[config.mk]
export PLATFORM = asap7
export DESIGN_NAME = digit_scan_flat
export DESIGN_NICKNAME = d
export VERILOG_FILES = /design/src/rtl/digit_scan_pkg.sv /design/src/rtl/digit_scan_if.sv /design/src/rtl/digit_scan_tick_gen.sv /design/src/rtl/digit_scan.sv /design/src/flat_wrapper.sv
export SDC_FILE = /design/constraint.sdc
export NUM_CORES = 1
export LEC_CHECK = 0
export ABC_AREA = 1
export BUFFER_PORTS_ARGS = -buffer_cell BUFx4_ASAP7_75t_R
export CAP_MARGIN = 20
export CORE_ASPECT_RATIO = 0.5
export CORE_MARGIN = 0.75
export CORE_UTILIZATION = 51
export CORNER = BC
export CTS_CLUSTER_SIZE = 28
export DETAILED_ROUTE_END_ITERATION = 8
export GPL_ROUTABILITY_DRIVEN = 0
export PLACE_DENSITY_LB_ADDON = 0.3
export SKIP_LAST_GASP = 1
export SLEW_MARGIN = 20
export SYNTH_ARGS = -nofsm -noshare
export SYNTH_HDL_FRONTEND = slang
export SYNTH_SLANG_ARGS = --single-unit
[constraint.sdc]
# times in ps, capacitances in fF
create_clock -name clk -period 202 [get_ports clk]
set_input_delay 60.6 -clock clk [delete_from_list [all_inputs] [get_ports clk]]
set_output_delay 60.6 -clock clk [all_outputs]
set_load 10 [all_outputs]
[src/rtl/digit_scan_pkg.sv]
// Shared constants, digit-index type and small helpers for the digit scanner.
package digit_scan_pkg;

  localparam int NDIG   = 4;
  localparam int NIB_W  = 4;
  localparam int DATA_W = NDIG * NIB_W;
  localparam logic [NDIG-1:0] AN_OFF = 4'b1111;

  typedef logic [1:0] digit_idx_t;

  // Hex value of digit k inside a packed display word.
  function automatic logic [NIB_W-1:0] pickNibble(input logic [DATA_W-1:0] word,
                                                  input digit_idx_t k);
    return word[int'(k)*NIB_W +: NIB_W];
  endfunction

  // A digit is blank when it and every digit to its left are zero; digit 0 always shows.
  function automatic logic isSuppressed(input logic [DATA_W-1:0] word,
                                        input digit_idx_t k);
    logic nonZero;
    nonZero = 1'b0;
    for (int j = 0; j < NDIG; j++) begin
      if (j >= int'(k) && word[j*NIB_W +: NIB_W] != '0) nonZero = 1'b1;
    end
    return (int'(k) != 0) && !nonZero;
  endfunction

  // Active-low anode pattern for digit k given enable and leading-zero blanking.
  function automatic logic [NDIG-1:0] anodeFor(input digit_idx_t k,
                                               input logic en,
                                               input logic lzs,
                                               input logic [DATA_W-1:0] word);
    if (!en || (lzs && isSuppressed(word, k))) return AN_OFF;
    return ~(NDIG'(1) << k);
  endfunction

endpackage

[src/rtl/digit_scan_if.sv]
// Bus between the display driver client and the digit scanner.
interface digit_scan_if;
  import digit_scan_pkg::*;

  logic                  load;
  logic [DATA_W-1:0]     data_in;
  logic [NDIG-1:0]       dp_in;
  logic                  lzs;
  logic                  en;
  logic [NIB_W-1:0]      nibble;
  logic [NDIG-1:0]       an;
  logic                  dp;
  logic                  pending;

  modport master (output load, data_in, dp_in, lzs, en,
                  input  nibble, an, dp, pending);

  modport slave  (input  load, data_in, dp_in, lzs, en,
                  output nibble, an, dp, pending);

endinterface

[src/rtl/digit_scan_tick_gen.sv]
// Prescaler producing a one-cycle tick every DIV clock cycles.
module tick_gen #(
  parameter int DIV = 50000
) (
  input  logic clk,
  input  logic rst_n,
  output logic tick
);

  localparam int CW = $clog2(DIV);

  logic [CW-1:0] r_count;

  assign tick = (r_count == CW'(DIV - 1));

  // Count 0..DIV-1 and wrap back to zero on the tick cycle.
  always_ff @(posedge clk) begin
    if (!rst_n) begin
      r_count <= '0;
    end else if (tick) begin
      r_count <= '0;
    end else begin
      r_count <= r_count + CW'(1);
    end
  end

endmodule

[src/rtl/digit_scan.sv]
// Four-digit multiplexed display scanner with double-buffered, frame-aligned update.
module digit_scan
  import digit_scan_pkg::*;
#(
  parameter int DIV = 50000
) (
  input  logic         clk,
  input  logic         rst_n,
  digit_scan_if.slave  bus
);

  logic              w_tick;
  logic              w_commit;
  digit_idx_t        w_idxNext;
  logic [DATA_W-1:0] w_dispNext;
  logic [NDIG-1:0]   w_dispDpNext;

  digit_idx_t        r_idx;
  logic [DATA_W-1:0] r_shadow;
  logic [NDIG-1:0]   r_shadowDp;
  logic              r_pending;
  logic [DATA_W-1:0] r_disp;
  logic [NDIG-1:0]   r_dispDp;
  logic [NIB_W-1:0]  r_nibble;
  logic              r_dp;
  logic [NDIG-1:0]   r_an;

  tick_gen #(.DIV(DIV)) u_tick_gen (
    .clk   (clk),
    .rst_n (rst_n),
    .tick  (w_tick)
  );

  // Next digit index and display contents; the display only changes at a frame boundary.
  always_comb begin
    w_commit     = w_tick && (r_idx == digit_idx_t'(NDIG - 1)) && r_pending;
    w_idxNext    = w_tick ? digit_idx_t'(r_idx + 2'd1) : r_idx;
    w_dispNext   = w_commit ? r_shadow   : r_disp;
    w_dispDpNext = w_commit ? r_shadowDp : r_dispDp;
  end

  // Scan index, shadow capture and display commit.
  always_ff @(posedge clk) begin
    if (!rst_n) begin
      r_idx      <= '0;
      r_shadow   <= '0;
      r_shadowDp <= '0;
      r_pending  <= 1'b0;
      r_disp     <= '0;
      r_dispDp   <= '0;
    end else begin
      r_idx    <= w_idxNext;
      r_disp   <= w_dispNext;
      r_dispDp <= w_dispDpNext;
      if (bus.load) begin
        r_shadow   <= bus.data_in;
        r_shadowDp <= bus.dp_in;
      end
      r_pending <= bus.load | (r_pending & ~w_commit);
    end
  end

  // Register the visible outputs from the state they will accompany next cycle.
  always_ff @(posedge clk) begin
    if (!rst_n) begin
      r_nibble <= '0;
      r_dp     <= 1'b0;
      r_an     <= anodeFor(digit_idx_t'(0), bus.en, bus.lzs, '0);
    end else begin
      r_nibble <= pickNibble(w_dispNext, w_idxNext);
      r_dp     <= w_dispDpNext[w_idxNext];
      r_an     <= anodeFor(w_idxNext, bus.en, bus.lzs, w_dispNext);
    end
  end

  assign bus.nibble  = r_nibble;
  assign bus.dp      = r_dp;
  assign bus.an      = r_an;
  assign bus.pending = r_pending;

endmodule
[src/flat_wrapper.sv]
// flat-port wrapper written by rule: the top's interface ports become plain ports
module digit_scan_flat import digit_scan_pkg::*;
#(
  parameter int DIV = 50000
)
  (clk, rst_n, bus_load, bus_data_in, bus_dp_in, bus_lzs, bus_en, bus_nibble, bus_an, bus_dp, bus_pending);
  digit_scan_if bus_i ();
  input  logic clk;
  input  logic rst_n;
  input wire logic [$bits(bus_i.load)-1:0] bus_load;
  input wire logic [$bits(bus_i.data_in)-1:0] bus_data_in;
  input wire logic [$bits(bus_i.dp_in)-1:0] bus_dp_in;
  input wire logic [$bits(bus_i.lzs)-1:0] bus_lzs;
  input wire logic [$bits(bus_i.en)-1:0] bus_en;
  output wire logic [$bits(bus_i.nibble)-1:0] bus_nibble;
  output wire logic [$bits(bus_i.an)-1:0] bus_an;
  output wire logic [$bits(bus_i.dp)-1:0] bus_dp;
  output wire logic [$bits(bus_i.pending)-1:0] bus_pending;
  assign bus_i.load = bus_load;
  assign bus_i.data_in = bus_data_in;
  assign bus_i.dp_in = bus_dp_in;
  assign bus_i.lzs = bus_lzs;
  assign bus_i.en = bus_en;
  assign bus_nibble = bus_i.nibble;
  assign bus_an = bus_i.an;
  assign bus_dp = bus_i.dp;
  assign bus_pending = bus_i.pending;
  digit_scan #(.DIV(DIV)) u_core (.clk(clk), .rst_n(rst_n), .bus(bus_i));
endmodule
; ---- Word level (Yosys, flattened, before mapping)
; Cells that the tools add are included.
[op_classes]
n_addsub = 2
n_lt_le_gt_ge = 4
eq_ne = 2
shifts = 2
n_mux = 19
n_bitwise = 5
reduce_logical = 16
[ops]
columns = operator, n
row1 = $mux W4, 6
row2 = $add A16 B1 Y16 const B, 1
row3 = $eq A16 B16 Y1 const B, 1
row4 = $mux W16, 1
row5 = $reduce_bool A4 Y1, 4
row6 = $shiftx A16 B5 Y4, 1
row7 = $mux W1, 10
row8 = $logic_and A1 B1 Y1, 7
row9 = $ge A1 B2 Y1 const A, 2
row10 = $not A4 Y4, 1
row11 = $shl A1 B2 Y4 const A, 1
row12 = $lt A2 B3 Y1 const B, 1
row13 = $add A2 B1 Y2 const B, 1
row14 = $bmux W1 S2, 1
row15 = $eq A2 B2 Y1 const B, 1
row16 = $ge A2 B2 Y1 const A, 1
row17 = $logic_not A1 Y1, 2
row18 = $mux W2, 1
row19 = $not A1 Y1, 2
row20 = $reduce_bool A2 Y1, 1
row21 = $reduce_or A2 Y1, 1
row22 = $and A1 B1 Y1, 1
row23 = $logic_or A1 B1 Y1, 1
row24 = $or A1 B1 Y1, 1
[totals]
register_bits = 68
input_bits = 25
output_inout_bits = 10
elab_cells = 60

; ---- Longest topological paths before layout
; Gate-level depths: netlist of the first run.
[logic_depth]
depth_word = 19
mapped_depth = 13
depth_no_buf = 12

; ---- Hierarchy
; Synthesis of the first run repeated with hierarchy kept, for this count alone.
[unflattened]
hier_cells = 393
hier_area_um2 = 50.491
[by_module_without_submodules]
columns = module, instances, cells_each, area_per_inst_um2, seq_area_each_um2
row1 = digit_scan, 1, 264, 34.788, 15.163
row2 = tick_gen, 1, 129, 15.703, 4.666

; ---- Worst setup path before layout of the first run
; No wires, ideal clock.
[synth_timing]
path_kind = register -> register
from = reg u_core.u_tick_gen.r_count[0]
to = reg u_core.r_nibble[2] (netlist: u_core.bus.nibble[2])
setup_ps = 11.5
t_arrival_ps = 222.0
t_required_ps = 190.5
slack_ps = -31.5
stages_incl_launch_ff = 13
path_buffers = 0
period_less_slack_ps = 233.5
cell_sequence = DFFHQNx1 -> NOR2x2 -> NAND2x2 -> INVx1 -> AND2x2 -> AND2x2 -> XOR2x2 -> INVx3 -> NAND2x1 -> INVx2 -> NAND2x1 -> OA21x2 -> AOI21x1
[synth_between]
elab_chain_cells = 5
word_cells_on_any_way = 6
cone_classes = 1 x eq/ne / 1 x shift / 2 x mux / 2 x reduce/logical
[synth_lines]
columns = element, line_no
row1 = start: declaration, digit_scan_tick_gen.sv:12  ; logic [CW-1:0] r_count;
row2 = start signal: assignment, digit_scan_tick_gen.sv:23  ; r_count <= r_count + CW'(1);
row3 = $eq A16 B16 Y1 (*), digit_scan_tick_gen.sv:14  ; assign tick = (r_count == CW'(DIV - 1));
row4 = $logic_and A1 B1 Y1 (2 in a row), digit_scan.sv:36  ; w_commit = w_tick && (r_idx == digit_idx_t'(NDIG - 1)) && r_pending;
row5 = $mux W16, digit_scan.sv:38  ; w_dispNext = w_commit ? r_shadow : r_disp;
row6 = $shiftx A16 B5 Y4 (*), digit_scan_pkg.sv:14  ; return word[int'(k)*NIB_W +: NIB_W];
row7 = end signal: assignment, digit_scan.sv:70  ; r_nibble <= pickNibble(w_dispNext, w_idxNext);
row8 = end: declaration, digit_scan.sv:24  ; logic [NIB_W-1:0] r_nibble;
; Mark *: on every way between the ends. The rest lies on a longest branch, timed or not.
; A chain may end at the register's enable or synchronous reset.

; ---- Worst setup path after layout of the first run
[layout_timing]
from = reg u_core.u_tick_gen.r_count[8]
to = reg u_core.r_nibble[1] (netlist: u_core.bus.nibble[1])
; Same word-level chain as after synthesis.

==> results.txt, run 1 <==
Along the worst path, the maximum fanout reaches 4. The post-route fraction of the period consumed by the critical path is 109%. The starting density of the core is 53.4%.

The cell area reported after detailed placement came out at 56.2 um2. Clock latency on the worst-skew pair, taken at its later pin, is 46 ps. The worst hold slack across all endpoints is ~33 ps. The H-tree depth reported by CTS came out at 3. The maximum vdd ir drop is 5.12 mV.

In the layout the commonest cells are 68 x DFFHQNx1_ASAP7_75t_R, 62 x BUFx3_ASAP7_75t_R, 48 x INVx1_ASAP7_75t_R. The number of antenna-violating nets in the routed design is 0. Counting every instance in the synthesized netlist gives 364. The iteration count of the initial detailed-routing pass came out at 3. In this run the vertical extent of the chip is 8.27 um. In the synthesized netlist the dominant register cell turns out to be DFFHQNx1_ASAP7_75t_R. The fill cell instance count of the final layout is 455.

The switching part of the total is 22.1%. The tightest min-delay check is of the in -> reg type. The final number of max-transition violations came out at 0. Pin placement for this block handled 35 I/O pins.

The count of buffers inserted at the top-level ports is 34. The worst-case reg-to-reg path depth came out at 11. The kind of critical path is reg -> reg. Once layout is complete, the utilization of the core stands at 68.5%.

The final worst setup slack is -18.6 ps. The total global routing overflow came out at 0. The fraction of registers with async set/reset is 0%. The number of DRC violations after detailed routing is 0. At the worst endpoint, the arrival time is 254 ps. The via count of the first global-routing pass is 3156. For this block, wires on M2 add up to 347 um. The row count came out at 24. In this run the standard cell core region covers 87.5 um2. The headroom to the max-slew limit is 82.3%. The total count of hold-check failures in the final report came out at 0.

The detailed-route via count is around 3200. Clock-pin slew was measured on the worst setup and hold paths at 16 ps. Tracing the worst setup path back leads to its startpoint at u_core.u_tick_gen.r_count[8]. Cell internal power was estimated by the tool at 789 uW. The clock power share came out at 39.1%. Setup repair after global routing could not meet its margin everywhere. The initial DRC count came out at 50.

The post-layout instance area came out at 59.9 um2. The number of standard cells in the layout, taps in and fillers out came out at 519. The library cell used most frequently in the layout, excluding fill and tap cells, is DFFHQNx1_ASAP7_75t_R. The post-DP HPWL came out at 647 um. The most critical setup path has its endpoint at u_core.bus.nibble[1]. The number of buffers created by CTS came out at 9. The TritonCTS sink count is 68. For flop-to-flop paths, the worst setup slack is -19 ps. The wire length of the first global-routing pass is 1.42 mm. The total negative setup slack is -153 ps.

The analysis attributes to cell leakage a power of 0.0447 uW. Summing every instance area after synthesis gives 46.7 um2. In this run the power density over the cells is ~17000 nW/um2. Global routing used a little under a tenth of the available tracks across all layers. The overall routed net length is 852 um. The beginning of the worst register-to-register path is u_core.u_tick_gen.r_count[8].

The run finished, with violations left. After synthesis, the mean cell area works out to 0.128 um2. The M3 layer wire length in the routed design is 421 um. For this run, the number of Yosys warnings is 1.

The floorplan step defined a die boundary enclosing between 100 and 150 um2. The switching component of the power is 223 uW. The endpoint identified for the worst register-to-register timing path is u_core.bus.nibble[1]. The largest net degree at the start of global routing came out at 29. The fmax is 4530 MHz. The measured slew at the worst slew-check pin is 56.5 ps.

The die width is 15.0 um. The required time of the critical path came out at between 200 and 250 ps. The tree is rooted in a BUFx4_ASAP7_75t_R. The synthesis-to-finish area growth came out at 28.2%. The maximum number of buffers from clock root to sink came out at 2. TritonCTS built the clock tree. Summed over all nets, wire length on M4 after detailed routing comes to 49 um. After synthesis the netlist holds a flip-flop and latch count of 68. The kind of launch point of the worst setup path is a flop. The part of the Yosys area used for sequential elements is 42.4%. The number of stages on the worst hold path is 2.

The total setup violations reported at the end of the flow is 19. The routed via count divided by cell count came out at between 6 and 7. The proportion of layout cells with a drive suffix above 1 came out at around 44%. Including well taps, the total number of placed cells is 493. The sequential fraction of design power is 52.0%. The final period demand of the worst path came out at 221 ps. STA classifies the critical path endpoint as a flop. The number of library cell types mapped by synthesis came out at 28. The combinational cell fraction of total power came out at 8.9%. The count of nets after finishing is 493. The post-route clock skew is 2.97 ps. The per-cell routed wire length is 1.64 um. Across the run, the number of max-cap violations was 0. The net count after synthesis came out at 389. The checks that failed: setup timing. 0 antenna diodes ended up in the layout.
synth_stat cells (4+ instances only):
master                count  area, um2
AND2x2_ASAP7_75t_R       16       1.40
AND3x1_ASAP7_75t_R       15       1.31
AO21x1_ASAP7_75t_R       20       1.75
AOI21x1_ASAP7_75t_R      11       1.28
BUFx2_ASAP7_75t_R        12      0.875
DFFHQNx1_ASAP7_75t_R     68       19.8
INVx1_ASAP7_75t_R        51       2.23
INVx2_ASAP7_75t_R         5      0.292
NAND2x1_ASAP7_75t_R      42       3.67
NAND2x2_ASAP7_75t_R       4      0.583
NAND3x1_ASAP7_75t_R      10       1.60
NOR2x1_ASAP7_75t_R       35       3.06
NOR2x2_ASAP7_75t_R        6      0.875
OA211x2_ASAP7_75t_R       8      0.933
OA21x2_ASAP7_75t_R       28       2.86
OAI21x1_ASAP7_75t_R      12       1.40
layer usage:
layer  GRT usage, %  up-vias  part of all wire, %
M1                -     1359                    -
M2             19.6     1712                   41
M3             18.2      105                   49
M4             3.54       38                  5.8
M5             3.25        0                  3.9
M6                0        0                    0
M7                0        -                    0
repair_timing:
action,in CTS,in global routing
cloned,0,0
pin swaps,14,11
resized for setup,14,5
setup buffers,9,4
hold buffers,0,0
setup endpoints to repair,19,23
area by class of cell:
class	instances	area (um2)	area share, %
well taps	48	1.40	2.34
inverters	57	2.64	4.40
multi-input cells	226	23.8	39.8
clock buffers	14	1.81	3.02
flip-flops and latches	68	19.8	33.1
repair buffers	106	10.4	17.4
logic make-up after synthesis:
| group | count (synthesis) | share of synthesized area (%) |
|---|---|---|
| flops | 68 | 42.4 |
| simple gates | 140 | 29.9 |
| buf+inv | 70 | 7.74 |
| compound gates | 83 | 18.9 |
| xor+xnor | 3 | 1.03 |
sequential cells by signal, summed over array words and instances, names as in the netlist:
signal / cells
u_core.bus.an: 4
u_core.bus.dp: 1
u_core.bus.nibble: 4
u_core.bus.pending: 1
u_core.r_disp: 16
u_core.r_dispDp: 4
u_core.r_idx: 2
u_core.r_shadow: 16
u_core.r_shadowDp: 4
u_core.u_tick_gen.r_count: 16
how the worst min path moves through the flow:
stage                                             start                            end  slack (ps)
after global routing                       bus_dp_in[0]           u_core.r_shadowDp[0]          30
after global placement                 u_core.r_disp[6]               u_core.r_disp[6]          46
after CTS                                  bus_dp_in[0]           u_core.r_shadowDp[0]          32
after detailed placement             u_core.r_dispDp[2]             u_core.r_dispDp[2]          46
final                                      bus_dp_in[0]           u_core.r_shadowDp[0]          33
after floorplan           u_core.u_tick_gen.r_count[14]  u_core.u_tick_gen.r_count[14]          40
power by group through the flow:
stage                     sequential [uW]  combinational (uW)  clock, uW
after floorplan                       543                59.8          0
after global placement                544                87.0          0
after detailed placement              544                87.9          0
after CTS                             527                89.6        399
after global routing                  527                93.1        414
final                                 527                89.6        396
worst max-delay path: stages, from the launching register on:
cell and delay (ps):
DFFHQNx1_ASAP7_75t_R 42, NOR2x1_ASAP7_75t_R 21, INVx2_ASAP7_75t_R 13, NOR3x1_ASAP7_75t_R 12, NAND3x1_ASAP7_75t_R 23, NOR2x2_ASAP7_75t_R 15
NAND2x1_ASAP7_75t_R 11, NAND2x1_ASAP7_75t_R 11, BUFx3_ASAP7_75t_R 15, AO21x1_ASAP7_75t_R 14, AO21x1_ASAP7_75t_R 18, AOI21x1_ASAP7_75t_R 9
per-stage QoR:
stage	worst slack [ps]	power (uW)
5_1_grt	-28.0	1030
4_1_cts	-16.6	1020
3_3_place_gp	-16.2	631
6_report	-18.6	1010
2_1_floorplan	-29.2	603
3_5_place_dp	-21.5	632
(Power assumes the default switching activity.)
==> run 2, diff against run 1 <==
SETUP_SLACK_MARGIN = 10.0   (was not set)
==> run 2 against run 1 <==
  * The run still ends with setup timing unresolved
  * Cell area rose by 1.8%
  * Maximum frequency rose by 0.73%
  * Total power fell by 4.8%
  * Largest power group unchanged
==> results.txt, run 2 (synthesis results as in run 1) <==
The proportion of layout cells with a drive suffix above 1 came out at 46.9% (+3.1 points). The slowest stage of the critical path is the DFFHQNx1_ASAP7_75t_R cell. The combinational cell fraction of total power is 9.4% (+0.5 points). The sequential fraction of design power is 54.6% (+2.6 points). The final number of max-transition violations is 0 (unchanged). In this run the top signal layer used is M5. The measured slew at the worst slew-check pin is 66.7 ps (+10.2 ps). The H-tree depth reported by CTS came out at 3 (unchanged). The number of stages on the worst hold path came out at 2 (unchanged). The switching part of the total came to 23.5% (+1.4 points). The final reports fail on setup timing. The wire length of the first global-routing pass came out at 1.45 mm (+1.6%). The area taken by flip-flops and latches is 19.8 um2 (unchanged). The count of nets after finishing is 501 (+1.6%). The number of hold buffers added after CTS is 0 (unchanged).

In this run the clock root is driven by a BUFx4_ASAP7_75t_R. The overall global routing resource usage is 9.39% (+0.20 points). STA classifies the critical path startpoint as a flop. The clock-pin slew on the worst setup and hold paths is 16 ps (about the same). The number of top-level pins is 35 (unchanged). The synthesis-to-finish area growth is 30.5%. The initial DRC count was 42 (-16%). The post-route clock skew is 3.12 ps (+0.153 ps). The total count of hold-check failures in the final report came out at 0 (unchanged). The headroom to the max-slew limit was 79.2% (-3.2 points).

The floorplan die area is 124 um2 (unchanged). The leakage power came out at 0.0459 uW (+2.8%). The iteration count of the initial detailed-routing pass came to 3 (unchanged).

Setup repair after global routing could not meet its margin everywhere. The post-layout instance area came out at 61.0 um2 (+1.8%). The starting density of the core came out at 53.4% (unchanged). In this design, the critical path's most frequently occurring cell is NOR2x1_ASAP7_75t_R. The cell area reported after detailed placement came out at 56.2 um2 (unchanged). The largest fanout on the critical path is 5 (+1). The maximum vdd ir drop came out at 4.17 mV (-19%). The final worst setup slack is -17.0 ps (+1.59 ps). The row count came out at 24 (unchanged). The routed via count divided by cell count came out at 6.20 (+0.16%). The detailed-route via count came to 3275 (+1.9%). The number of DRC violations after detailed routing is 0 (unchanged). The number of diodes is 0 (unchanged). The overall routed net length came out at 877 um (+2.9%). The number of antenna-violating nets in the routed design came out at 0 (unchanged).

The worst endpoint data arrival time came to 256 ps (+2 ps). The flow ran to the end, but the final reports show violations. Leaving out fill and tap cells, the most frequent cell in the layout is BUFx3_ASAP7_75t_R. The kind of critical path is reg -> reg. The fmax is 4570 MHz (+0.73%). The clock power share came to 36.0% (-3.1 points).

The post-route fraction of the period consumed by the critical path came out at 108% (-0.79 points). The total setup violations reported at the end of the flow came to 21 (+2). The maximum number of buffers from clock root to sink came to 2 (unchanged). The largest net degree at the start of global routing was 29 (unchanged). The final period demand of the worst path is 219 ps (-1.59 ps). The total power divided by cell area is 15800 nW/um2 (-6.4%).

The area of the multi-input gates was 24.4 um2 (+2.5%). The total global routing overflow is 0 (unchanged). In the layout the commonest cells are 69 x BUFx3_ASAP7_75t_R, 68 x DFFHQNx1_ASAP7_75t_R, 46 x INVx1_ASAP7_75t_R.

The die height came out at 8.27 um (unchanged). The core area came out at 87.5 um2 (unchanged). The detailed-routed wire length on M4 came to 67 um (+37%). The M3 layer wire length in the routed design is 439 um (+4.3%). The post-DP HPWL came out at 633 um (-2.2%). The largest registers in the layout are u_core.r_disp: 16 flops, u_core.r_shadow: 16 flops, u_core.u_tick_gen.r_count: 16 flops.

The total internal power is 738 uW (-6.5%). The die width is 15.0 um (unchanged). TritonCTS built the clock tree.

The capturing element type of the critical path is a flop. The number of max-cap violations is 0 (unchanged). The critical path goes through NAND2x1, NOR2x1, NAND3x1, NOR2x2, NAND2x2, BUFx6f, OAI21x1, NOR2x1, AOI21x1, NOR2x1, AOI21x1, NAND2x1. The worst-case reg-to-reg path depth came out at 12 (+1). The switching component of the power came to 226 uW (+1.4%). The TritonCTS sink count came out at 68 (unchanged). The number of buffers created by CTS is 9 (unchanged). The per-cell routed wire length came out at 1.66 um (+1.2%). The post-place setup slack is -22.4 ps (-0.880 ps). The required time of the critical path was 239 ps (+4 ps). The core utilization of the finished layout was 69.7% (+1.2 points). The insertion delay of the later-clocked pin in the worst-skew pair is 46 ps (about the same). The total negative setup slack is -159 ps (-5.65 ps).

The fill cell instance count of the final layout was 414 (-9.0%). The worst hold path belongs to the class in -> reg. The count of buffers inserted at the top-level ports was 34 (unchanged).

The delay of the slowest cell on the worst path came out at 41 ps (about the same). The wire length on M2 is 342 um (-1.4%). The via count of the first global-routing pass is 3228 (+2.3%).
## run 2: cell count changes in the layout (fill, tap and decap cells not counted), sizes merged
cell | previous run | this run
BUF | 120 | 128
INV | 57 | 58
## run 2: what timing repair did
action,in CTS,in global routing
setup buffers,13,10
setup endpoints to repair,26,37
resized for setup,22,10
pin swaps,17,28
cloned,1,0
## run 2: routing by layer
metal	GRT usage, %	vias up
M7	0	-
M6	0	0
M5	2.94	0
M4	3.89	40
M3	19.1	122
M2	19.6	1737
M1	-	1376
## run 2: worst paths after layout
check	startpoint	to	slack, ps
setup / recovery	u_core.u_tick_gen.r_count[5]	u_core.bus.an[2]	-17
hold / removal	bus_data_in[6]	u_core.r_shadow[6]	34
setup reg to reg	u_core.u_tick_gen.r_count[5]	u_core.bus.an[2]	-17
hold reg to reg	u_core.u_tick_gen.r_count[14]	u_core.u_tick_gen.r_count[14]	50
## run 2: area by class of cell
| type | instances | area share (%) |
|---|---|---|
| tap | 48 | 2.30 |
| clock inverter | 1 | 0.120 |
| multi-input combinational | 226 | 40.1 |
| sequential | 68 | 32.5 |
| clock buffer | 14 | 2.44 |
| inverter | 57 | 4.42 |
| timing repair buffer | 114 | 18.1 |
## run 2: per-stage QoR
step,std cells,power [uW],hold slack [ps]
after floorplan,364,603,40.4
after global placement,493,630,45.9
after detailed placement,493,631,46.6
after CTS,522,963,32.6
after global routing,528,987,29.7
final,528,964,33.8
## run 2: critical path, delay by kind of cell (launching register included)
| kind | cells | cell delay (ps) |
|---|---|---|
| and+or+nand+nor | 8 | 114 |
| DFF | 1 | 41 |
| buffers and inverters | 1 | 18 |
| AOI/OAI and AO/OA | 3 | 33 |
## run 2: power groups by stage
stage / Combinational, uW / Sequential [uW] / Clock (uW)
floorplan: 59.8 / 543 / 0
global placement: 86.2 / 544 / 0
global route: 94.5 / 527 / 366
finish: 90.7 / 527 / 347
detailed placement: 87.1 / 544 / 0
CTS: 87.9 / 527 / 348
